==> src/rtl/truth_table_sequencer_pkg.sv <==
// Shared constants for the truth-table sequencer: default geometry, FSM
// state encodings and the settle-counter sizing helper.
package truth_table_sequencer_pkg;

  localparam int TT_N_IN_DEF   = 4;
  localparam int TT_SETTLE_DEF = 2;

  localparam logic [1:0] ST_IDLE   = 2'd0;
  localparam logic [1:0] ST_APPLY  = 2'd1;
  localparam logic [1:0] ST_SAMPLE = 2'd2;
  localparam logic [1:0] ST_DONE   = 2'd3;

  // Counter must reach SETTLE-1; keep at least one bit for SETTLE==1.
  function automatic int tt_cnt_width(input int settle);
    return (settle > 1) ? $clog2(settle) : 1;
  endfunction

endpackage

==> src/rtl/truth_table_sequencer_settle_timer.sv <==
// Settle timer: counts held cycles of one vector and flags the last of
// SETTLE cycles while enabled.
module tt_settle_timer
  import truth_table_sequencer_pkg::*;
#(
  parameter int SETTLE = TT_SETTLE_DEF
) (
  input  logic clk,
  input  logic rst_n,
  input  logic clear,
  input  logic enable,
  output logic tc
);

  localparam int              CW     = tt_cnt_width(SETTLE);
  localparam logic [CW-1:0]   TC_VAL = CW'(SETTLE - 1);
  localparam logic [CW-1:0]   ONE    = CW'(1);

  logic [CW-1:0] cnt_r;

  // Settle cycle counter; cleared whenever the FSM is outside APPLY.
  always_ff @(posedge clk or negedge rst_n) begin
    if (!rst_n) begin
      cnt_r <= {CW{1'b0}};
    end else if (clear) begin
      cnt_r <= {CW{1'b0}};
    end else if (enable) begin
      cnt_r <= cnt_r + ONE;
    end else begin
      cnt_r <= cnt_r;
    end
  end

  assign tc = enable && (cnt_r == TC_VAL);

endmodule

==> src/rtl/truth_table_sequencer.sv <==
// Truth-table sequencer: walks all 2**N_IN input vectors, samples f_in after
// a settle delay, assembles the table, counts ones and checks against exp_tt.
module truth_table_sequencer
  import truth_table_sequencer_pkg::*;
#(
  parameter int N_IN   = TT_N_IN_DEF,
  parameter int SETTLE = TT_SETTLE_DEF
) (
  input  logic                   clk,
  input  logic                   rst_n,
  input  logic                   start,
  input  logic                   abort,
  input  logic                   f_in,
  input  logic [(1<<N_IN)-1:0]   exp_tt,
  output logic [N_IN-1:0]        vec_out,
  output logic                   busy,
  output logic                   done,
  output logic [(1<<N_IN)-1:0]   table_out,
  output logic [N_IN:0]          ones_cnt,
  output logic                   mismatch
);

  localparam int                TT_W     = 1 << N_IN;
  localparam logic [N_IN-1:0]   VEC_LAST = {N_IN{1'b1}};
  localparam logic [N_IN-1:0]   VEC_ONE  = N_IN'(1);

  logic [1:0]        state_r;
  logic [1:0]        next_state_s;
  logic              settle_tc_s;
  logic [N_IN-1:0]   vec_r;
  logic [TT_W-1:0]   table_r;
  logic [N_IN:0]     ones_r;
  logic              mismatch_r;
  logic              busy_r;
  logic              done_r;

  tt_settle_timer #(
    .SETTLE (SETTLE)
  ) u_settle (
    .clk    (clk),
    .rst_n  (rst_n),
    .clear  (state_r != ST_APPLY),
    .enable (state_r == ST_APPLY),
    .tc     (settle_tc_s)
  );

  // Next-state decode; abort only matters while the scan is running.
  always_comb begin
    next_state_s = state_r;
    case (state_r)
      ST_IDLE: begin
        if (start) begin
          next_state_s = ST_APPLY;
        end else begin
          next_state_s = ST_IDLE;
        end
      end
      ST_APPLY: begin
        if (abort) begin
          next_state_s = ST_IDLE;
        end else if (settle_tc_s) begin
          next_state_s = ST_SAMPLE;
        end else begin
          next_state_s = ST_APPLY;
        end
      end
      ST_SAMPLE: begin
        if (abort) begin
          next_state_s = ST_IDLE;
        end else if (vec_r == VEC_LAST) begin
          next_state_s = ST_DONE;
        end else begin
          next_state_s = ST_APPLY;
        end
      end
      ST_DONE: begin
        next_state_s = ST_IDLE;
      end
      default: begin
        next_state_s = ST_IDLE;
      end
    endcase
  end

  // State, status flags and the scan datapath (vector, table, ones, compare).
  always_ff @(posedge clk or negedge rst_n) begin
    if (!rst_n) begin
      state_r    <= ST_IDLE;
      vec_r      <= {N_IN{1'b0}};
      table_r    <= {TT_W{1'b0}};
      ones_r     <= {(N_IN+1){1'b0}};
      mismatch_r <= 1'b0;
      busy_r     <= 1'b0;
      done_r     <= 1'b0;
    end else begin
      state_r <= next_state_s;
      busy_r  <= (next_state_s == ST_APPLY) || (next_state_s == ST_SAMPLE);
      done_r  <= (next_state_s == ST_DONE);
      case (state_r)
        ST_IDLE: begin
          if (start) begin
            vec_r      <= {N_IN{1'b0}};
            table_r    <= {TT_W{1'b0}};
            ones_r     <= {(N_IN+1){1'b0}};
            mismatch_r <= 1'b0;
          end else begin
            vec_r      <= vec_r;
          end
        end
        ST_APPLY, ST_SAMPLE: begin
          if (abort) begin
            vec_r      <= {N_IN{1'b0}};
            table_r    <= {TT_W{1'b0}};
            ones_r     <= {(N_IN+1){1'b0}};
            mismatch_r <= 1'b0;
          end else if (state_r == ST_SAMPLE) begin
            table_r[vec_r] <= f_in;
            ones_r         <= ones_r + {{N_IN{1'b0}}, f_in};
            if (vec_r != VEC_LAST) begin
              vec_r <= vec_r + VEC_ONE;
            end else begin
              // Last bit is still in flight, so splice f_in into the compare.
              mismatch_r <= ({f_in, table_r[TT_W-2:0]} != exp_tt);
            end
          end else begin
            vec_r <= vec_r;
          end
        end
        default: begin
          vec_r <= vec_r;
        end
      endcase
    end
  end

  assign vec_out   = vec_r;
  assign busy      = busy_r;
  assign done      = done_r;
  assign table_out = table_r;
  assign ones_cnt  = ones_r;
  assign mismatch  = mismatch_r;

endmodule

==> config.mk <==
export PLATFORM = asap7
export DESIGN_NAME = truth_table_sequencer
export DESIGN_NICKNAME = d
export VERILOG_FILES = /design/src/rtl/truth_table_sequencer_pkg.sv /design/src/rtl/truth_table_sequencer_settle_timer.sv /design/src/rtl/truth_table_sequencer.sv
export SDC_FILE = /design/constraint.sdc
export NUM_CORES = 1
export LEC_CHECK = 0
export BUFFER_PORTS_ARGS = -buffer_cell BUFx2_ASAP7_75t_R
export CORE_MARGIN = 3
export CORE_UTILIZATION = 50
export CORNER = BC
export DETAILED_ROUTE_END_ITERATION = 10
export GPL_ROUTABILITY_DRIVEN = 0
export GPL_TIMING_DRIVEN = 0
export HOLD_SLACK_MARGIN = 15.0
export PLACE_DENSITY = 0.77
export SYNTH_ARGS = -nofsm -noshare
export SYNTH_HDL_FRONTEND = slang
export SYNTH_HIERARCHICAL = 1
export SYNTH_MINIMUM_KEEP_SIZE = 0
export SYNTH_SLANG_ARGS = --single-unit
==> constraint.sdc <==
# times in ps, capacitances in fF
create_clock -name clk -period 165 [get_ports clk]
set_input_delay 8.25 -clock clk [delete_from_list [all_inputs] [get_ports clk]]
set_output_delay 8.25 -clock clk [all_outputs]
set_load 0.5 [all_outputs]
==> asap7_excerpts/config.mk <==
# Some lines of asap7/config.mk
# The design's config.mk overrides what is set with ?=.
export DONT_USE_CELLS          = *x1p*_ASAP7* *xp*_ASAP7*
export DONT_USE_CELLS          += SDF* ICG*
export IO_PLACER_H             ?= M4
export IO_PLACER_V             ?= M5
export MIN_ROUTING_LAYER       ?= M2
export MIN_CLK_ROUTING_LAYER   ?= M4
export MAX_ROUTING_LAYER       ?= M7
==> asap7_excerpts/tech.lef <==
# Some lines of asap7/lef/asap7_tech_1x_201209.lef
LAYER M1
  TYPE ROUTING ;
  DIRECTION VERTICAL ;
  PITCH 0.036 ;
  WIDTH 0.018 ;
END M1
LAYER M2
  TYPE ROUTING ;
  DIRECTION HORIZONTAL ;
  WIDTH 0.018 ;
  PITCH 0.045 0.036 ;
END M2
LAYER M3
  TYPE ROUTING ;
  DIRECTION VERTICAL ;
  PITCH 0.036 ;
  WIDTH 0.018 ;
END M3
LAYER M4
  TYPE ROUTING ;
  DIRECTION HORIZONTAL ;
  PITCH 0.048 ;
  WIDTH 0.024 ;
END M4
LAYER M5
  TYPE ROUTING ;
  DIRECTION VERTICAL ;
  PITCH 0.048 ;
  WIDTH 0.024 ;
END M5
LAYER M6
  TYPE ROUTING ;
  DIRECTION HORIZONTAL ;
  PITCH 0.064 ;
  WIDTH 0.032 ;
END M6
LAYER M7
  TYPE ROUTING ;
  DIRECTION VERTICAL ;
  PITCH 0.064 ;
  WIDTH 0.032 ;
  TYPE ROUTING ;
  DIRECTION VERTICAL ;
END M7
# Some lines of asap7/lef/asap7sc7p5t_28_R_1x_220121a.lef
SITE asap7sc7p5t
  CLASS CORE ;
  SIZE 0.054 BY 0.270 ;
END asap7sc7p5t
==> asap7_excerpts/setRC.tcl <==
# Some lines of asap7/setRC.tcl
# Resistance in kohm and capacitance in fF, per um of wire. Final timing uses extracted values instead.
set_layer_rc -layer M2 -resistance 4.62311E-02 -capacitance 1.84542E-01
set_layer_rc -layer M3 -resistance 3.63251E-02 -capacitance 1.53955E-01
set_layer_rc -layer M4 -resistance 2.03083E-02 -capacitance 1.89434E-01
set_layer_rc -layer M5 -resistance 1.93005E-02 -capacitance 1.71593E-01
set_layer_rc -layer M6 -resistance 1.18619E-02 -capacitance 1.76146E-01
set_layer_rc -layer M7 -resistance 1.25311E-02 -capacitance 1.47030E-01
set_wire_rc -signal -resistance 3.23151E-02 -capacitance 1.73323E-01
set_wire_rc -clock -resistance 5.13971E-02 -capacitance 1.44549E-01
==> asap7_excerpts/cells.lib <==
/* Excerpt of the cell library that the flow read, with its values unchanged. It holds, for a
   selection of cell families, the type with the most total area after synthesis of run 1. Some
   cells of the worst setup path after synthesis of run 1 are included. Delay tables are given for
   some arcs of that path, cut to the rows and columns near its slews and loads. Of an arc's
   conditions, only those that set its delay on the path are kept. The other tables are samples, cut
   to their first index points. All files have the units and conditions of the first. Other cells,
   attributes and tables are omitted. */
/* asap7/lib/NLDM/asap7sc7p5t_AO_RVT_FF_nldm_211120.lib.gz */
library (asap7sc7p5t_AO_RVT_FF_nldm_211120) {
  delay_model : table_lookup;
  capacitive_load_unit (1,ff);
  leakage_power_unit : "1pW";
  time_unit : "1ps";
  voltage_unit : "1V";
  nom_temperature : 0;
  nom_voltage : 0.77;
  operating_conditions (PVT_0P77V_0C) {
    process : 1;
    temperature : 0;
    voltage : 0.77;
  }
  lu_table_template (delay_template_7x7_x1) {
    variable_1 : input_net_transition;
    variable_2 : total_output_net_capacitance;
  }
  cell (AO21x2_ASAP7_75t_R) {
    area : 0.10206;
    pin (Y) {
      direction : output;
      function : "(A1 * A2) + (B)";
      timing () {
        related_pin : "B";
        timing_sense : positive_unate;
        timing_type : combinational;
        when : "(!A1 * A2)";
        cell_fall (delay_template_7x7_x1) {
          index_1 ("5, 10");
          index_2 ("1.44, 2.88, 5.76");
          values ( \
            "18.1785, 20.662, 24.7912", \
            "19.3055, 21.7976, 25.9234" \
          );
        }
      }
    }
    pin (A1) {
      direction : input;
      capacitance : 0.619635;
      rise_capacitance : 0.619635;
      fall_capacitance : 0.612907;
    }
    pin (A2) {
      direction : input;
      capacitance : 0.635558;
      rise_capacitance : 0.635482;
      fall_capacitance : 0.635558;
    }
    pin (B) {
      direction : input;
      capacitance : 0.635811;
      rise_capacitance : 0.628616;
      fall_capacitance : 0.635811;
    }
  }
  cell (AO31x2_ASAP7_75t_R) {
    area : 0.23328;
    pin (Y) {
      direction : output;
      function : "(A1 * A2 * A3) + (B)";
      timing () {
        related_pin : "B";
        timing_sense : positive_unate;
        timing_type : combinational;
        when : "(A1 * A2 * !A3)";
        cell_fall (delay_template_7x7_x1) {
          index_1 ("5, 10, 20");
          index_2 ("1.44, 2.88");
          values ( \
            "14.5239, 16.7646", \
            "16.0038, 18.3179", \
            "18.9948, 21.2058" \
          );
        }
      }
    }
    pin (A1) {
      direction : input;
      capacitance : 1.23661;
      rise_capacitance : 1.22024;
      fall_capacitance : 1.23661;
    }
    pin (A2) {
      direction : input;
      capacitance : 1.15767;
      rise_capacitance : 1.15767;
      fall_capacitance : 1.15603;
    }
    pin (A3) {
      direction : input;
      capacitance : 1.1476;
      rise_capacitance : 1.1476;
      fall_capacitance : 1.14603;
    }
    pin (B) {
      direction : input;
      capacitance : 0.995971;
      rise_capacitance : 0.995971;
      fall_capacitance : 0.99529;
    }
  }
}
/* asap7/lib/NLDM/asap7sc7p5t_INVBUF_RVT_FF_nldm_220122.lib.gz */
library (asap7sc7p5t_INVBUF_RVT_FF_nldm_211120) {
  lu_table_template (delay_template_7x7_x1) {
    variable_1 : input_net_transition;
    variable_2 : total_output_net_capacitance;
  }
  cell (BUFx6f_ASAP7_75t_R) {
    area : 0.1458;
    pin (Y) {
      direction : output;
      function : "A";
      timing () {
        related_pin : "A";
        timing_sense : positive_unate;
        timing_type : combinational;
        cell_rise (delay_template_7x7_x1) {
          index_1 ("5, 10, 20");
          index_2 ("2.88, 5.76, 11.52");
          values ( \
            "11.1796, 12.8783, 15.8158", \
            "12.7552, 14.4453, 17.3573", \
            "15.2904, 17.0001, 19.9247" \
          );
        }
        cell_fall (delay_template_7x7_x1) {
          index_1 ("5, 10");
          index_2 ("2.88, 5.76, 11.52, 23.04");
          values ( \
            "11.6621, 13.293, 16.0337, 20.8956", \
            "13.3651, 14.9841, 17.745, 22.5971" \
          );
        }
      }
    }
    pin (A) {
      direction : input;
      capacitance : 1.33316;
      rise_capacitance : 1.33316;
      fall_capacitance : 1.32962;
    }
  }
  cell (INVx1_ASAP7_75t_R) {
    area : 0.04374;
    leakage_power () {
      value : 32.6162;
    }
    pin (Y) {
      direction : output;
      function : "!A";
    }
    pin (A) {
      direction : input;
      capacitance : 0.683716;
      rise_capacitance : 0.683678;
      fall_capacitance : 0.683716;
    }
  }
}
/* asap7/lib/NLDM/asap7sc7p5t_OA_RVT_FF_nldm_211120.lib.gz */
library (asap7sc7p5t_OA_RVT_FF_nldm_211120) {
  lu_table_template (delay_template_7x7_x1) {
    variable_1 : input_net_transition;
    variable_2 : total_output_net_capacitance;
  }
  cell (OA211x2_ASAP7_75t_R) {
    area : 0.11664;
    leakage_power () {
      value : 109.87;
    }
    pin (Y) {
      direction : output;
      function : "(A1 * B * C) + (A2 * B * C)";
      timing () {
        related_pin : "A1";
        timing_sense : positive_unate;
        timing_type : combinational;
        cell_fall (delay_template_7x7_x1) {
          index_1 ("5, 10, 20");
          index_2 ("1.44, 2.88");
          values ( \
            "22.3442, 25.1284", \
            "23.382, 26.1797", \
            "25.5373, 28.3181" \
          );
        }
      }
    }
    pin (A1) {
      direction : input;
      capacitance : 0.541166;
      rise_capacitance : 0.536639;
      fall_capacitance : 0.541166;
    }
    pin (A2) {
      direction : input;
      capacitance : 0.570419;
      rise_capacitance : 0.570067;
      fall_capacitance : 0.570419;
    }
    pin (B) {
      direction : input;
      capacitance : 0.437017;
      rise_capacitance : 0.437017;
      fall_capacitance : 0.430291;
    }
    pin (C) {
      direction : input;
      capacitance : 0.447261;
      rise_capacitance : 0.447261;
      fall_capacitance : 0.439142;
    }
  }
}
/* asap7/lib/NLDM/asap7sc7p5t_SIMPLE_RVT_FF_nldm_211120.lib.gz */
library (asap7sc7p5t_SIMPLE_RVT_FF_nldm_250407) {
  lu_table_template (delay_template_7x7) {
    variable_1 : input_net_transition;
    variable_2 : total_output_net_capacitance;
  }
  power_lut_template (power_template_7x7) {
    variable_1 : input_transition_time;
    variable_2 : total_output_net_capacitance;
  }
  cell (NOR2x1_ASAP7_75t_R) {
    area : 0.08748;
    cell_leakage_power : 45.8729;
    leakage_power () {
      value : 45.8729;
    }
    pin (Y) {
      direction : output;
      function : "(!A * !B)";
    }
    pin (A) {
      direction : input;
      capacitance : 1.08944;
      rise_capacitance : 1.05275;
      fall_capacitance : 1.08944;
    }
    pin (B) {
      direction : input;
      capacitance : 1.10419;
      rise_capacitance : 1.10419;
      fall_capacitance : 1.10223;
    }
  }
  cell (OR3x2_ASAP7_75t_R) {
    area : 0.10206;
    pin (Y) {
      direction : output;
      function : "(A) + (B) + (C)";
      timing () {
        related_pin : "C";
        timing_sense : positive_unate;
        timing_type : combinational;
        cell_fall (delay_template_7x7) {
          index_1 ("5, 10");
          index_2 ("2.88, 5.76, 11.52");
          values ( \
            "27.352, 32.0677, 39.999", \
            "28.2422, 32.9567, 40.8896" \
          );
        }
      }
    }
    pin (A) {
      direction : input;
      capacitance : 0.654571;
      rise_capacitance : 0.654571;
      fall_capacitance : 0.653536;
    }
    pin (B) {
      direction : input;
      capacitance : 0.613134;
      rise_capacitance : 0.601292;
      fall_capacitance : 0.613134;
    }
    pin (C) {
      direction : input;
      capacitance : 0.643408;
      rise_capacitance : 0.630368;
      fall_capacitance : 0.643408;
    }
  }
  cell (XOR2x2_ASAP7_75t_R) {
    area : 0.16038;
    cell_leakage_power : 157.72;
    leakage_power () {
      value : 157.72;
    }
    pin (Y) {
      direction : output;
      function : "(A * !B) + (!A * B)";
      internal_power () {
        related_pin : "B";
        rise_power (power_template_7x7) {
          index_1 ("5, 10, 20");
          index_2 ("1.44, 2.88, 5.76");
          values ( \
            "1.3127, 1.32641, 1.34903", \
            "1.30027, 1.31675, 1.33465", \
            "1.29323, 1.30869, 1.32874" \
          );
        }
      }
    }
    pin (A) {
      direction : input;
      capacitance : 0.995826;
      rise_capacitance : 0.918719;
      fall_capacitance : 0.995826;
    }
    pin (B) {
      direction : input;
      capacitance : 1.08174;
      rise_capacitance : 1.08174;
      fall_capacitance : 1.0752;
    }
  }
}
/* asap7/lib/NLDM/asap7sc7p5t_SEQ_RVT_FF_nldm_220123.lib */
library (asap7sc7p5t_SEQ_RVT_FF_nldm_220123) {
  lu_table_template (delay_template_7x7) {
    variable_1 : input_net_transition;
    variable_2 : total_output_net_capacitance;
  }
  power_lut_template (passive_power_template_7x1) {
    variable_1 : input_transition_time;
  }
  cell (DFFASRHQNx1_ASAP7_75t_R) {
    area : 0.37908;
    leakage_power () {
      value : 190.671;
    }
    pin (QN) {
      direction : output;
      function : "IQN";
      timing () {
        related_pin : "CLK";
        timing_sense : non_unate;
        timing_type : rising_edge;
        cell_rise (delay_template_7x7) {
          index_1 ("5, 10");
          index_2 ("0.72, 1.44");
          values ( \
            "36.9439, 40.4758", \
            "38.459, 42.001" \
          );
        }
      }
    }
    pin (CLK) {
      direction : input;
      capacitance : 0.503152;
      rise_capacitance : 0.503152;
      fall_capacitance : 0.502958;
      internal_power () {
        when : "(!D * !RESETN * !SETN * !QN)";
        rise_power (passive_power_template_7x1) {
          index_1 ("5, 10, 20");
          values ( \
            "0.3345, 0.32966, 0.324972" \
          );
        }
      }
    }
    pin (D) {
      direction : input;
      capacitance : 0.623429;
      rise_capacitance : 0.623429;
      fall_capacitance : 0.620511;
    }
    pin (RESETN) {
      direction : input;
      capacitance : 0.802909;
      rise_capacitance : 0.802909;
      fall_capacitance : 0.800303;
    }
    pin (SETN) {
      direction : input;
      capacitance : 1.16446;
      rise_capacitance : 1.16211;
      fall_capacitance : 1.16446;
    }
    ff (IQN,IQNN) {
      clear : "!SETN";
      clocked_on : "CLK";
      next_state : "!D";
      preset : "!RESETN";
    }
  }
}
# [Yosys cells after proc, flatten, opt, wreduce, memory -nomap -nowiden]
# Index checks and enable logic that the tools add are counted.
[classes] eq_ne=14 n_reduce_logical=10 n_addsub=3 muxes=29 order_cmp=2
[op_table] op="two-way mux 16 bit" n=3
[op_table] op="one-hot mux 16 bit (2 select lines)" n=1
[op_table] op="bitwise mux 16 bit" n=1
[op_table] op="two-way mux 4 bit" n=4
[op_table] op="!= test 16 bit" n=1
[op_table] op="two-way mux 5 bit" n=3
[op_table] op="one-hot mux 5 bit (2 select lines)" n=1
[op_table] op="!= test 3 bit (second input constant)" n=3
[op_table] op="== test 2 bit (second input constant)" n=4
[op_table] op="two-way mux 1 bit" n=8
[op_table] op="two-way mux 2 bit" n=4
[op_table] op="one-hot mux 2 bit (4 select lines)" n=1
[op_table] op="one-hot mux 4 bit (2 select lines)" n=1
[op_table] op="AND reduction 4 bit" n=2
[op_table] op="adder 5 x 1 -> 5 bit" n=1
[op_table] op="less-than comparator 4 x 5 -> 1 bit (second input constant)" n=1
[op_table] op="adder 4 x 1 -> 4 bit (second input constant)" n=1
[op_table] op="demux 1 bit (select 4 bit)" n=1
[op_table] op="== test 2 x 1 -> 1 bit (second input constant)" n=2
[op_table] op="== test 4 bit (second input constant)" n=1
[op_table] op=">= comparator 4 x 1 -> 1 bit (second input constant)" n=1
[op_table] op="!= test 4 bit (second input constant)" n=1
[op_table] op="nonzero test 2 bit" n=2
[op_table] op="AND reduction 3 bit" n=1
[op_table] op="other kinds (8)" n=9
[word_totals] inputBits=21 regBits=31 out_inout_bits=28

# [Logic depth before layout (Yosys ltp)]
# Gate-level depths: netlist of run 1.
[logic_depth] word_depth=8 mapped_depth=7 depth_no_buf=6

# [By module]
# The synthesis of run 1 kept the hierarchy.
[by_module_without_submodules] mod="truth_table_sequencer" instances=1 cells_each=203 area_per_inst_um2=27.935
[by_module_without_submodules] mod="tt_settle_timer" instances=1 cells_each=6 area_per_inst_um2=0.875

# [Least setup slack after synthesis of run 1]
# OpenSTA, ideal clock, no wires.
[synth_timing] path_type="register to register" startpoint="register state_r[1]" endpoint="register table_r[8] (netlist: table_out[8])" path_slack_ps=-10.3 path_stages_with_launch=8 arrival_ps=170.0 setup_ps=5.2 n_path_buf=2 path_cell_list="DFFASRHQNx1 BUFx6f AOI21x1 AO31x2 BUFx6f OR3x2 OA211x2 AO21x2"
[synth_between] elab_chain_len=4 word_cells_on_any_way=9 classes_between="4 x eq/ne; 1 x mux; 4 x reduce/logical"
[synth_lines] element="from (decl)" line_no="truth_table_sequencer.sv:27" rtl="logic [1:0] state_r;"
[synth_lines] element="from (signal assigned)" line_no="truth_table_sequencer.sv:96" rtl="state_r <= next_state_s;"
[synth_lines] element="== test 2 bit / == test 2 x 1 -> 1 bit (equally long branches)" line_no="truth_table_sequencer.sv:99, truth_table_sequencer.sv:116"
[synth_lines] element="OR reduction 2 bit" line_no="truth_table_sequencer.sv:99" rtl="case (state_r)"
[synth_lines] element="!= test 3 bit (no source line) / nonzero test 2 bit (equally long branches)"
[synth_lines] element="AND reduction 3 bit (no source line)"
[synth_lines] element="to (signal assigned)" line_no="truth_table_sequencer.sv:103" rtl="table_r <= {TT_W{1'b0}};"
[synth_lines] element="to (signal assigned)" line_no="truth_table_sequencer.sv:113" rtl="table_r <= {TT_W{1'b0}};"
[synth_lines] element="to (signal, indexed assignment)" line_no="truth_table_sequencer.sv:117" rtl="table_r[vec_r] <= f_in;"
[synth_lines] element="to (decl)" line_no="truth_table_sequencer.sv:31" rtl="logic [TT_W-1:0] table_r;"
# Parallel ways exist; a longest one is shown, timed or not.
# A chain may end at the register's enable or synchronous reset.

# [Worst setup path after layout of run 1]
[layout_timing] startpoint="register state_r[0]" endpoint="register table_r[8] (netlist: table_out[8])"
# Same word-level chain as after synthesis.

# [Use of the excerpt's cells after synthesis of run 1]
[synth_cells_by_type] cell="DFFASRHQNx1" n=31 area_um2=11.751
[synth_cells_by_type] cell="XOR2x2" n=15 area_um2=2.406
[synth_cells_by_type] cell="INVx1" n=37 area_um2=1.618
[synth_cells_by_type] cell="NOR2x1" n=15 area_um2=1.312
[synth_cells_by_type] cell="OA211x2" n=11 area_um2=1.283
[synth_cells_by_type] cell="BUFx6f" n=5 area_um2=0.729
[synth_cells_by_type] cell="AO21x2" n=6 area_um2=0.612
[synth_cells_by_type] cell="AO31x2" n=1 area_um2=0.233
[synth_cells_by_type] cell="OR3x2" n=1 area_um2=0.102
[synth_cells_by_type] cell="other types (23)" n=87 area_um2=8.763
[synth_cells_by_type] cell="total" n=209 area_um2=28.810

# [Cell delays on the worst setup path before layout of run 1]
# OpenSTA, ideal clock, no wires.
[synth_path_start] path_type="register to register" launch_clk_at_ps=0.0
[synth_arcs] cell="DFFASRHQNx1" pins="CLK -> QN" edge_in_out="rise -> rise" input_slew_ps=0.0 load_fF=1.33 cell_delay_ps=38.4
[synth_arcs] cell="BUFx6f" pins="A -> Y" edge_in_out="rise -> rise" input_slew_ps=17.7 load_fF=7.55 cell_delay_ps=17.3
[synth_arcs] cell="AOI21x1" pins="A2 -> Y" edge_in_out="rise -> fall" input_slew_ps=11.2 load_fF=1.00 cell_delay_ps=7.7
[synth_arcs] cell="AO31x2" pins="B -> Y" edge_in_out="fall -> fall" input_slew_ps=9.8 load_fF=2.62 cell_delay_ps=17.8
[synth_arcs] cell="BUFx6f" pins="A -> Y" edge_in_out="fall -> fall" input_slew_ps=9.7 load_fF=7.29 cell_delay_ps=15.6
[synth_arcs] cell="OR3x2" pins="C -> Y" edge_in_out="fall -> fall" input_slew_ps=9.6 load_fF=4.99 cell_delay_ps=31.6
[synth_arcs] cell="OA211x2" pins="A1 -> Y" edge_in_out="fall -> fall" input_slew_ps=19.1 load_fF=0.64 cell_delay_ps=23.8
[synth_arcs] cell="AO21x2" pins="B -> Y" edge_in_out="fall -> fall" input_slew_ps=9.2 load_fF=0.62 cell_delay_ps=17.7
[synth_capture] arrival_ps=170.0 required_ps=159.8 path_slack_ps=-10.3

==> reports/results.ini, run 1 <==
[route]
route.detailed.drc = 0
vias_per_cell = 5.849
ant_nets = 0
routed_wl_um = 666
drt_iter0_markers = 34
post_drt_wl_per_cell_um = 1.800
dr.pass1.iters = 2
via_count = 2164

[sta]
clock_skew_ps = 3.157
finalWorstSetupSlack_ps = -19.64
setup_viol = 21
hold_slack_ps = 15.38
max_freq_mhz = 5416
period_minus_slack_ps = 184.6
fin_crit_sh = 1.119
maxSlewHeadroom = 0.6894
grt_setup_unrepaired = true
drv_slew = 0
worst_slew_pin_slew_ps = 99.38
finalHoldViolCount = 0

[cts]
cts_buffers = 5
cts_tree = built
cts_max_level = 2
clock_sinks = 31
clockBufferDepth = 2
insertion_delay_ps = 38
clk_pin_slew_ps = 22
cts_root_buffer = BUFx2

[yosys]
synth-seq-cells = 31
synth_comb_area_leader = compound AO/OA/AOI/OAI gates
yosys.area_share.simple = 0.1888
synth_compound_area_frac = 0.2004
synth_top_area_share = 0.4079
yosysTopAreaCell = DFFASRHQNx1
synth_xor_area_frac = 0.1012
synth_commonest_cells = INVx1 (37), DFFASRHQNx1 (31), NOR2x1 (15), XOR2x2 (15), AO21x1 (13)
avgSynthCellArea_um2 = 0.1378
syn_inst = 209
synth_fa_ha_area_frac = 0
ys_warn_count = 33
synth.area.top_cells = DFFASRHQNx1 (41%), XOR2x2 (8.4%), INVx1 (5.6%)
synth_cell_type_count = 32
synthArstFlopShare = 1.000
ys.flop_type = DFFASRHQNx1
synth-seq-area-share = 0.4079
synth_area_um2 = 28.81
synth_most_common_cell = INVx1

[floorplanning]
die_area_um2 = 184.7
fp.dieH_um = 13.59
pin_count = 49
core-area_um2 = 55.11
initial_core_util = 0.5228
die_x_um = 13.59
num_rows = 27

[cells_and_area]
nFillCells = 335
diodes = 0
drive_gt1_frac = 0.4494
area_growth_pct = 31.88
design_area_um2 = 38.00
final_nets = 336

[critical_path]
crit_path_end_kind = flop
max_stage_delay_ps = 45
path_class = flop to flop
path_max_fanout = 8
crit_chain = BUFx6f, AOI21x1, AO31x2, BUFx6f, OR3x2, OA211x2, AO21x2
worstPathArrival_ps = 219
cpMostUsedCell = BUFx6f
start_kind = flop
crit_required_ps = 199
cp_slowest_cell = DFFASRHQNx1

[placement]
place_area_um2 = 35.08
pre_cts_slack_ps = -20.91
place.port_buffers = 47
dp_hpwl_um = 537

[power_and_ir_drop]
power.leakage_nw = 21.04
p_clk_frac = 0.232
power.switching_uw = 326.2
p_comb_frac = 0.515
switching_share = 0.3775
power_density_nw_per_um2 = 22740
pwr-share-seq = 0.252
vdd_drop_max_v = 0.005410
intPower_uw = 537.9

[global_routing]
grt_pass1_vias = 2150
grt_overflow = 0
grt_pass1_wl_mm = 1.051
grt_max_degree = 32
track_usage = 0.04502

[status]
status = complete, but fails checks
violations = negative setup slack

[min_path]
worstHoldPathType = input pin to flop

[run]
drv_cap = 0

[registers in the layout, summed over array words and instances (netlist names)]
signal	flops
table_out	16
ones_cnt	5
vec_out	4
state_r	2
busy	1
done	1
mismatch	1
u_settle/cnt_r	1
[layout by cell type (no fill, tap or decap), drive strengths merged]
cell type   n
AOI21       3
OA211      11
XOR2       16
OA21        4
BUF        89
TIEHI      31
AND3        8
OAI22       1
XNOR2       2
OA31        2
OR2         3
AND4        4
OAI21       6
NOR2       16
NAND2       9
AO31        1
AND2        7
DFFASRHQN  31
INV        37
AND5        1
OR4         4
AO21       19
OR3         7
AO32        4
[what timing repair did]
item                                    in CTS  in global routing
gates resized for setup                      4                  1
hold buffers                                 9                  0
cloned                                       0                  0
hold endpoints to repair                    43                  0
pin swaps                                    4                  5
setup buffers                               10                  4
endpoints found under the setup margin      21                 23
[power groups by stage]
stage	Clock, mW	Sequential [mW]	Combinational (mW)
2_1_floorplan	0	0.223	0.301
3_3_place_gp	0	0.224	0.362
3_5_place_dp	0	0.225	0.366
4_1_cts	0.202	0.219	0.427
5_1_grt	0.210	0.220	0.466
6_report	0.201	0.218	0.445
[worst paths after layout]
kind	start	to	slack, ps	cells past startpoint
setup reg to reg	state_r[0]$_DFF_PN0_	table_out[8]$_DFFE_PN0P_	-20	7
max in group asynchronous	rst_n	table_out[11]$_DFFE_PN0P_	124	4
setup / recovery	state_r[0]$_DFF_PN0_	table_out[8]$_DFFE_PN0P_	-20	7
hold reg to reg	mismatch$_DFFE_PN0P_	mismatch$_DFFE_PN0P_	38	1
min in group asynchronous	rst_n	ones_cnt[2]$_DFFE_PN0P_	18	4
hold / removal	f_in	ones_cnt[1]$_DFFE_PN0P_	15	5
[worst max-delay path: cells and delay by family, from the launching register on]
family / cells / cell delay (ps)
and+or+nand+nor: 1 / 32
DFF: 1 / 45
AOI/OAI and AO/OA: 4 / 69
buffers and inverters: 2 / 33
[cell type report]
class / count / area, um2 / share of cell area
Multi-Input combinational cell: 128 / 14.24 / 0.3749
Inverter: 37 / 1.618 / 0.04259
Sequential cell: 31 / 11.75 / 0.3093
Buffer: 11 / 1.298 / 0.03415
Timing Repair Buffer: 70 / 5.365 / 0.1412
Tap cell: 54 / 1.575 / 0.04144
Clock buffer: 8 / 0.7873 / 0.02072
Tie cell: 31 / 1.356 / 0.03569
[stage by stage]
step / std cells / utilization / power, mW / setup TNS [ps]
2_1_floorplan: 238 / - / 0.5241 / -81.64
3_3_place_gp: 339 / 0.6365 / 0.5859 / -222.4
3_5_place_dp: 339 / 0.6365 / 0.5903 / -249.4
4_1_cts: 366 / 0.6820 / 0.8476 / -350.7
5_1_grt: 370 / 0.6894 / 0.8960 / -462.9
6_report: 370 / 0.6894 / 0.8641 / -328.7
[routing by layer]
metal  vias to the layer above  share of wire  track usage  wire length (um)
M3                         123           0.46      0.08877               306
M2                        1141           0.34      0.08746               229
M1                         862              -            -                 -
M5                           0          0.078      0.02388                52
M4                          38           0.12      0.01979                77
M7                           -              0            0                 0
M6                           0              0            0                 0
[cells by family (layout without fill, tap and decap cells)]
kind of cell | after synthesis | in the layout
xor+xnor | 18 | 18
compound gates | 51 | 51
buf+inv | 48 | 126
other cells | 2 | 31
flops | 31 | 31
simple gates | 59 | 59
Note: power is estimated with default switching activity, not from simulation.
==> run 2: changes to the inputs <==
- CORE_UTILIZATION: 50 -> 55
- PLACE_DENSITY: 0.77 -> 0.8
- clock period: 165 -> 210 ps (I/O delays scaled with it)
==> run 2 against run 1 <==
Compared with the run above: via count fell by 2.3%; the run now ends clean; sequential share of layout area is 1.4 points higher; sequential power decreased by 22%; final area down 4.3%.
==> reports/results.ini, run 2 (same netlist as run 1, synthesis figures left out) <==
[cells_and_area]
area_growth_pct = 26.21
largest_reg_flops = 16
fin_util = 0.7501
mostFrequentLayoutCells = BUFx2 (65), INVx1 (37), DFFASRHQNx1 (31), TIEHIx1 (31)
final_nets = 322
nFillCells = 282
final_common_cell = BUFx2
drive_gt1_frac = 0.4238
diodes = 0

[critical_path]
worstPathArrival_ps = 214
path_class = flop to flop
crit_required_ps = 234
path_max_fanout = 10
start_kind = flop
cp_slowest_cell = DFFASRHQNx1
cpMostUsedCell = BUFx6f
r2r_cells = 7
crit_start = state_r[0]$_DFF_PN0_
crit_chain = BUFx6f, AO21x1, OA31x2, NAND2x2, BUFx6f, OA211x2, AO21x2
crit_path_end_kind = flop
r2r_start = state_r[0]$_DFF_PN0_
max_stage_delay_ps = 45

[cts]
clockBufferDepth = 2
cts_max_level = 2
clk_pin_slew_ps = 21
cts_root_buffer = BUFx2
hold_buffers = 9
clock_sinks = 31
post_cts_resize_count = 0
postCtsSetupRepairBufs = 0
insertion_delay_ps = 37
cts_tree = built
cts_buffers = 5

[floorplanning]
num_rows = 25
initial_core_util = 0.5943
die_x_um = 13.24
pin_count = 49
fp.dieH_um = 13.24
die_area_um2 = 175.2
core-area_um2 = 48.48

[sta]
worst_slew_pin_slew_ps = 98.95
fin_crit_sh = 0.9065
period_minus_slack_ps = 190.4
maxSlewHeadroom = 0.6908
max_freq_mhz = 5253
grt_setup_unrepaired = false
clock_skew_ps = 2.920
finalHoldViolCount = 0
setup_viol = 0
fin_setup_tns_ps = 0
drv_slew = 0
hold_slack_ps = 16.73

[min_path]
min_from = f_in
hold_path_depth = 5
worstHoldPathType = input pin to flop

[global_routing]
grt_pass1_vias = 2103
track_usage = 0.04521
grt_max_degree = 32
grt_overflow = 0
grt_pass1_wl_mm = 1.039

[placement]
place.port_buffers = 47
dp_hpwl_um = 521.9

[status]
status = finished clean

[power_and_ir_drop]
power.switching_uw = 240.7
power_density_nw_per_um2 = 16820
pwr-share-seq = 0.280
power.leakage_nw = 19.43
p_comb_frac = 0.475
design_power_total_uw = 611.7
p_clk_frac = 0.245
switching_share = 0.3935
vdd_drop_max_v = 0.004148
intPower_uw = 371.0

[route]
via_count = 2115
wl_m3_um = 292
post_drt_wl_per_cell_um = 1.804
drt_iter0_markers = 63
route.detailed.drc = 0
ant_nets = 0
routedLengthm2_um = 223
vias_per_cell = 6.009
dr.pass1.iters = 3
routed_wl_um = 635
route.m4.wl_um = 79

[run]
drv_cap = 0

## run 2: cell type report
type	count	area, um2	share of cell area
timing repair buffer	56	4.082	0.1123
multi-input combinational	128	14.13	0.3885
clock buffer	8	0.7436	0.02045
inverter	37	1.618	0.04451
buffer	11	1.225	0.03368
tie	31	1.356	0.03729
sequential	31	11.75	0.3232
tap	50	1.458	0.04010
## run 2: power groups by stage
stage	logic, mW	registers (mW)	clock network, mW
6_report	0.290	0.171	0.150
5_1_grt	0.306	0.172	0.160
4_1_cts	0.292	0.171	0.152
3_5_place_dp	0.286	0.176	0
3_3_place_gp	0.285	0.176	0
2_1_floorplan	0.237	0.175	0
## run 2: metrics by stage
step / worst slack (ps) / cell area, um2 / cells
2_1_floorplan: 34.75 / 30.08 / 238
3_3_place_gp: 25.87 / 34.96 / 335
3_5_place_dp: 25.32 / 34.96 / 335
4_1_cts: 21.48 / 36.36 / 352
5_1_grt: 16.32 / 36.36 / 352
6_report: 19.64 / 36.36 / 352
## run 2: critical path: cells and delay by family, from the launching register on
family / cells / cell delay, ps
AO/OA/AOI/OAI: 4 / 75
buffers and inverters: 2 / 37
flip-flops: 1 / 45
AND/OR/NAND/NOR: 1 / 18
## run 2: worst paths after layout
path	endpoint	slack, ps
max	table_out[4]$_DFFE_PN0P_	20
min	table_out[15]$_DFFE_PN0P_	17
max reg2reg	table_out[4]$_DFFE_PN0P_	20
min reg2reg	table_out[15]$_DFFE_PN0P_	38
max in group asynchronous	state_r[1]$_DFF_PN0_	166
min in group asynchronous	ones_cnt[4]$_DFFE_PN0P_	21
## run 2: layer usage
layer	vias up	part of all wire	track usage
M2	1121	0.35	0.09140
M4	34	0.12	0.02516
M3	125	0.46	0.08575
M1	835	-	-
M7	-	0	0
M5	0	0.065	0.01878
M6	0	0	0
==> run 3: changes to the inputs <==
- CELL_PAD_IN_SITES_DETAIL_PLACEMENT: not set -> 0
- CELL_PAD_IN_SITES_GLOBAL_PLACEMENT: not set -> 1
- CORE_UTILIZATION: 55 -> 43
==> run 3 against run 2 <==
Compared with the run above: fmax down 0.51%; via count down 1.8%; utilization down 18 points; setup slack worse by 0.97 ps; largest power group unchanged; combinational power about the same; clock power down 27%; clock skew down 0.45 ps; highest routed layer unchanged.
==> reports/results.ini, run 3 (same netlist as run 1, synthesis figures left out) <==
[route]
wl_m3_um = 289
routed_wl_um = 655
vias_per_cell = 5.802
post_drt_wl_per_cell_um = 1.830
ant_nets = 0
routedLengthm2_um = 241
dr.pass1.iters = 3
route.m4.wl_um = 91
route.detailed.drc = 0
drt_iter0_markers = 68
via_count = 2077

[cts]
clock_sinks = 31
hold_buffers = 9
cts_buffers = 5
cts_tree = built
cts_max_level = 2
clockBufferDepth = 2
post_cts_resize_count = 0
cts_root_buffer = BUFx2
insertion_delay_ps = 36
postCtsSetupRepairBufs = 0
clk_pin_slew_ps = 20

[status]
status = finished clean

[cells_and_area]
final_common_cell = BUFx2
largest_reg_flops = 16
final_nets = 322
mostFrequentLayoutCells = BUFx2 (64), INVx1 (37), DFFASRHQNx1 (31), TIEHIx1 (31)
nFillCells = 376
diodes = 0
multi_input_area_um2 = 14.13
design_area_um2 = 36.29
drive_gt1_frac = 0.4200
regArea_um2 = 11.75
stdcell_count = 358
area_growth_pct = 25.96

[sta]
max_freq_mhz = 5226
drv_slew = 0
setup_viol = 0
maxSlewHeadroom = 0.6888
grt_setup_unrepaired = false
fin_setup_tns_ps = 0
clock_skew_ps = 2.473
finalHoldViolCount = 0
worst_slew_pin_slew_ps = 99.58
fin_crit_sh = 0.9111
period_minus_slack_ps = 191.3
hold_slack_ps = 17.73

[critical_path]
crit_required_ps = 233
path_max_fanout = 10
path_class = flop to flop
crit_path_end_kind = flop
worstPathArrival_ps = 215
start_kind = flop

[placement]
place_area_um2 = 35.20
place.port_buffers = 47
place_inst = 343
dp_hpwl_um = 534.4

[power_and_ir_drop]
vdd_drop_max_v = 0.003494
power.leakage_nw = 19.16
power_density_nw_per_um2 = 15720
design_power_total_uw = 570.6

[floorplanning]
pin_count = 49
fp.dieH_um = 14.19
die_x_um = 14.19
num_rows = 29
die_area_um2 = 201.2
core-area_um2 = 63.85
initial_core_util = 0.4512

[global_routing]
grt_pass1_vias = 1936
grt_max_degree = 32
track_usage = 0.04017
grt_overflow = 0
grt_pass1_wl_mm = 1.011

[run]
drv_cap = 0

[min_path]
worstHoldPathType = input pin to flop

==> run 3: cell count changes in the layout (fill, tap and decap cells not counted) <==
cell    change
BUFx12      -1
BUFx2       -1
==> run 3: worst max-delay path, cell delays in order (launching register included) <==
cell and delay, ps:
DFFASRHQNx1 45, BUFx6f 19, AO21x1 16, OA31x2 27, NAND2x2 18, BUFx6f 18
OA211x2 20, AO21x2 12
==> run 3: power breakdown <==
group          leakage, nW  internal [mW]  switching (mW)
clock network        0.261         0.0383          0.0704
registers             3.15          0.161          0.0106
logic                 15.7          0.134           0.156
total                 19.2          0.333           0.237
==> run 3: layer usage <==
| metal | vias to the layer above | global-route usage | part of all wire |
|---|---|---|---|
| M4 | 30 | 0.02820 | 0.14 |
| M5 | 0 | 0.01473 | 0.050 |
| M2 | 1101 | 0.08217 | 0.37 |
| M1 | 831 | - | - |
| M7 | - | 0 | 0 |
| M3 | 115 | 0.07266 | 0.44 |
| M6 | 0 | 0 | 0 |
==> run 3: final timing paths <==
| check | start | to | slack, ps | cells past startpoint |
|---|---|---|---|---|
| worst max-delay path | state_r[0]$_DFF_PN0_ | table_out[2]$_DFFE_PN0P_ | 19 | 7 |
| min in group asynchronous | rst_n | ones_cnt[2]$_DFFE_PN0P_ | 23 | 4 |
| max in group asynchronous | rst_n | vec_out[1]$_DFFE_PN0P_ | 165 | 4 |
| worst max register to register | state_r[0]$_DFF_PN0_ | table_out[2]$_DFFE_PN0P_ | 19 | 7 |
| worst min register to register | table_out[15]$_DFFE_PN0P_ | table_out[15]$_DFFE_PN0P_ | 38 | 1 |
| worst min-delay path | f_in | table_out[15]$_DFFE_PN0P_ | 18 | 5 |
==> run 3: layout make-up <==
| cell class | count | share of cell area |
|---|---|---|
| buffer | 11 | 0.03375 |
| clock buffer | 6 | 0.01205 |
| inverter | 37 | 0.04460 |
| multi-input combinational | 128 | 0.3893 |
| sequential | 31 | 0.3238 |
| tap | 58 | 0.04661 |
| tie | 31 | 0.03736 |
| timing repair buffer | 56 | 0.1125 |
==> run 3: metrics by stage <==
stage          utilization  setup WS (ps)
2_1_floorplan            -          34.75
3_3_place_gp        0.5513          24.54
3_5_place_dp        0.5513          24.13
4_1_cts             0.5684          20.17
5_1_grt             0.5684          14.06
6_report            0.5684          18.67
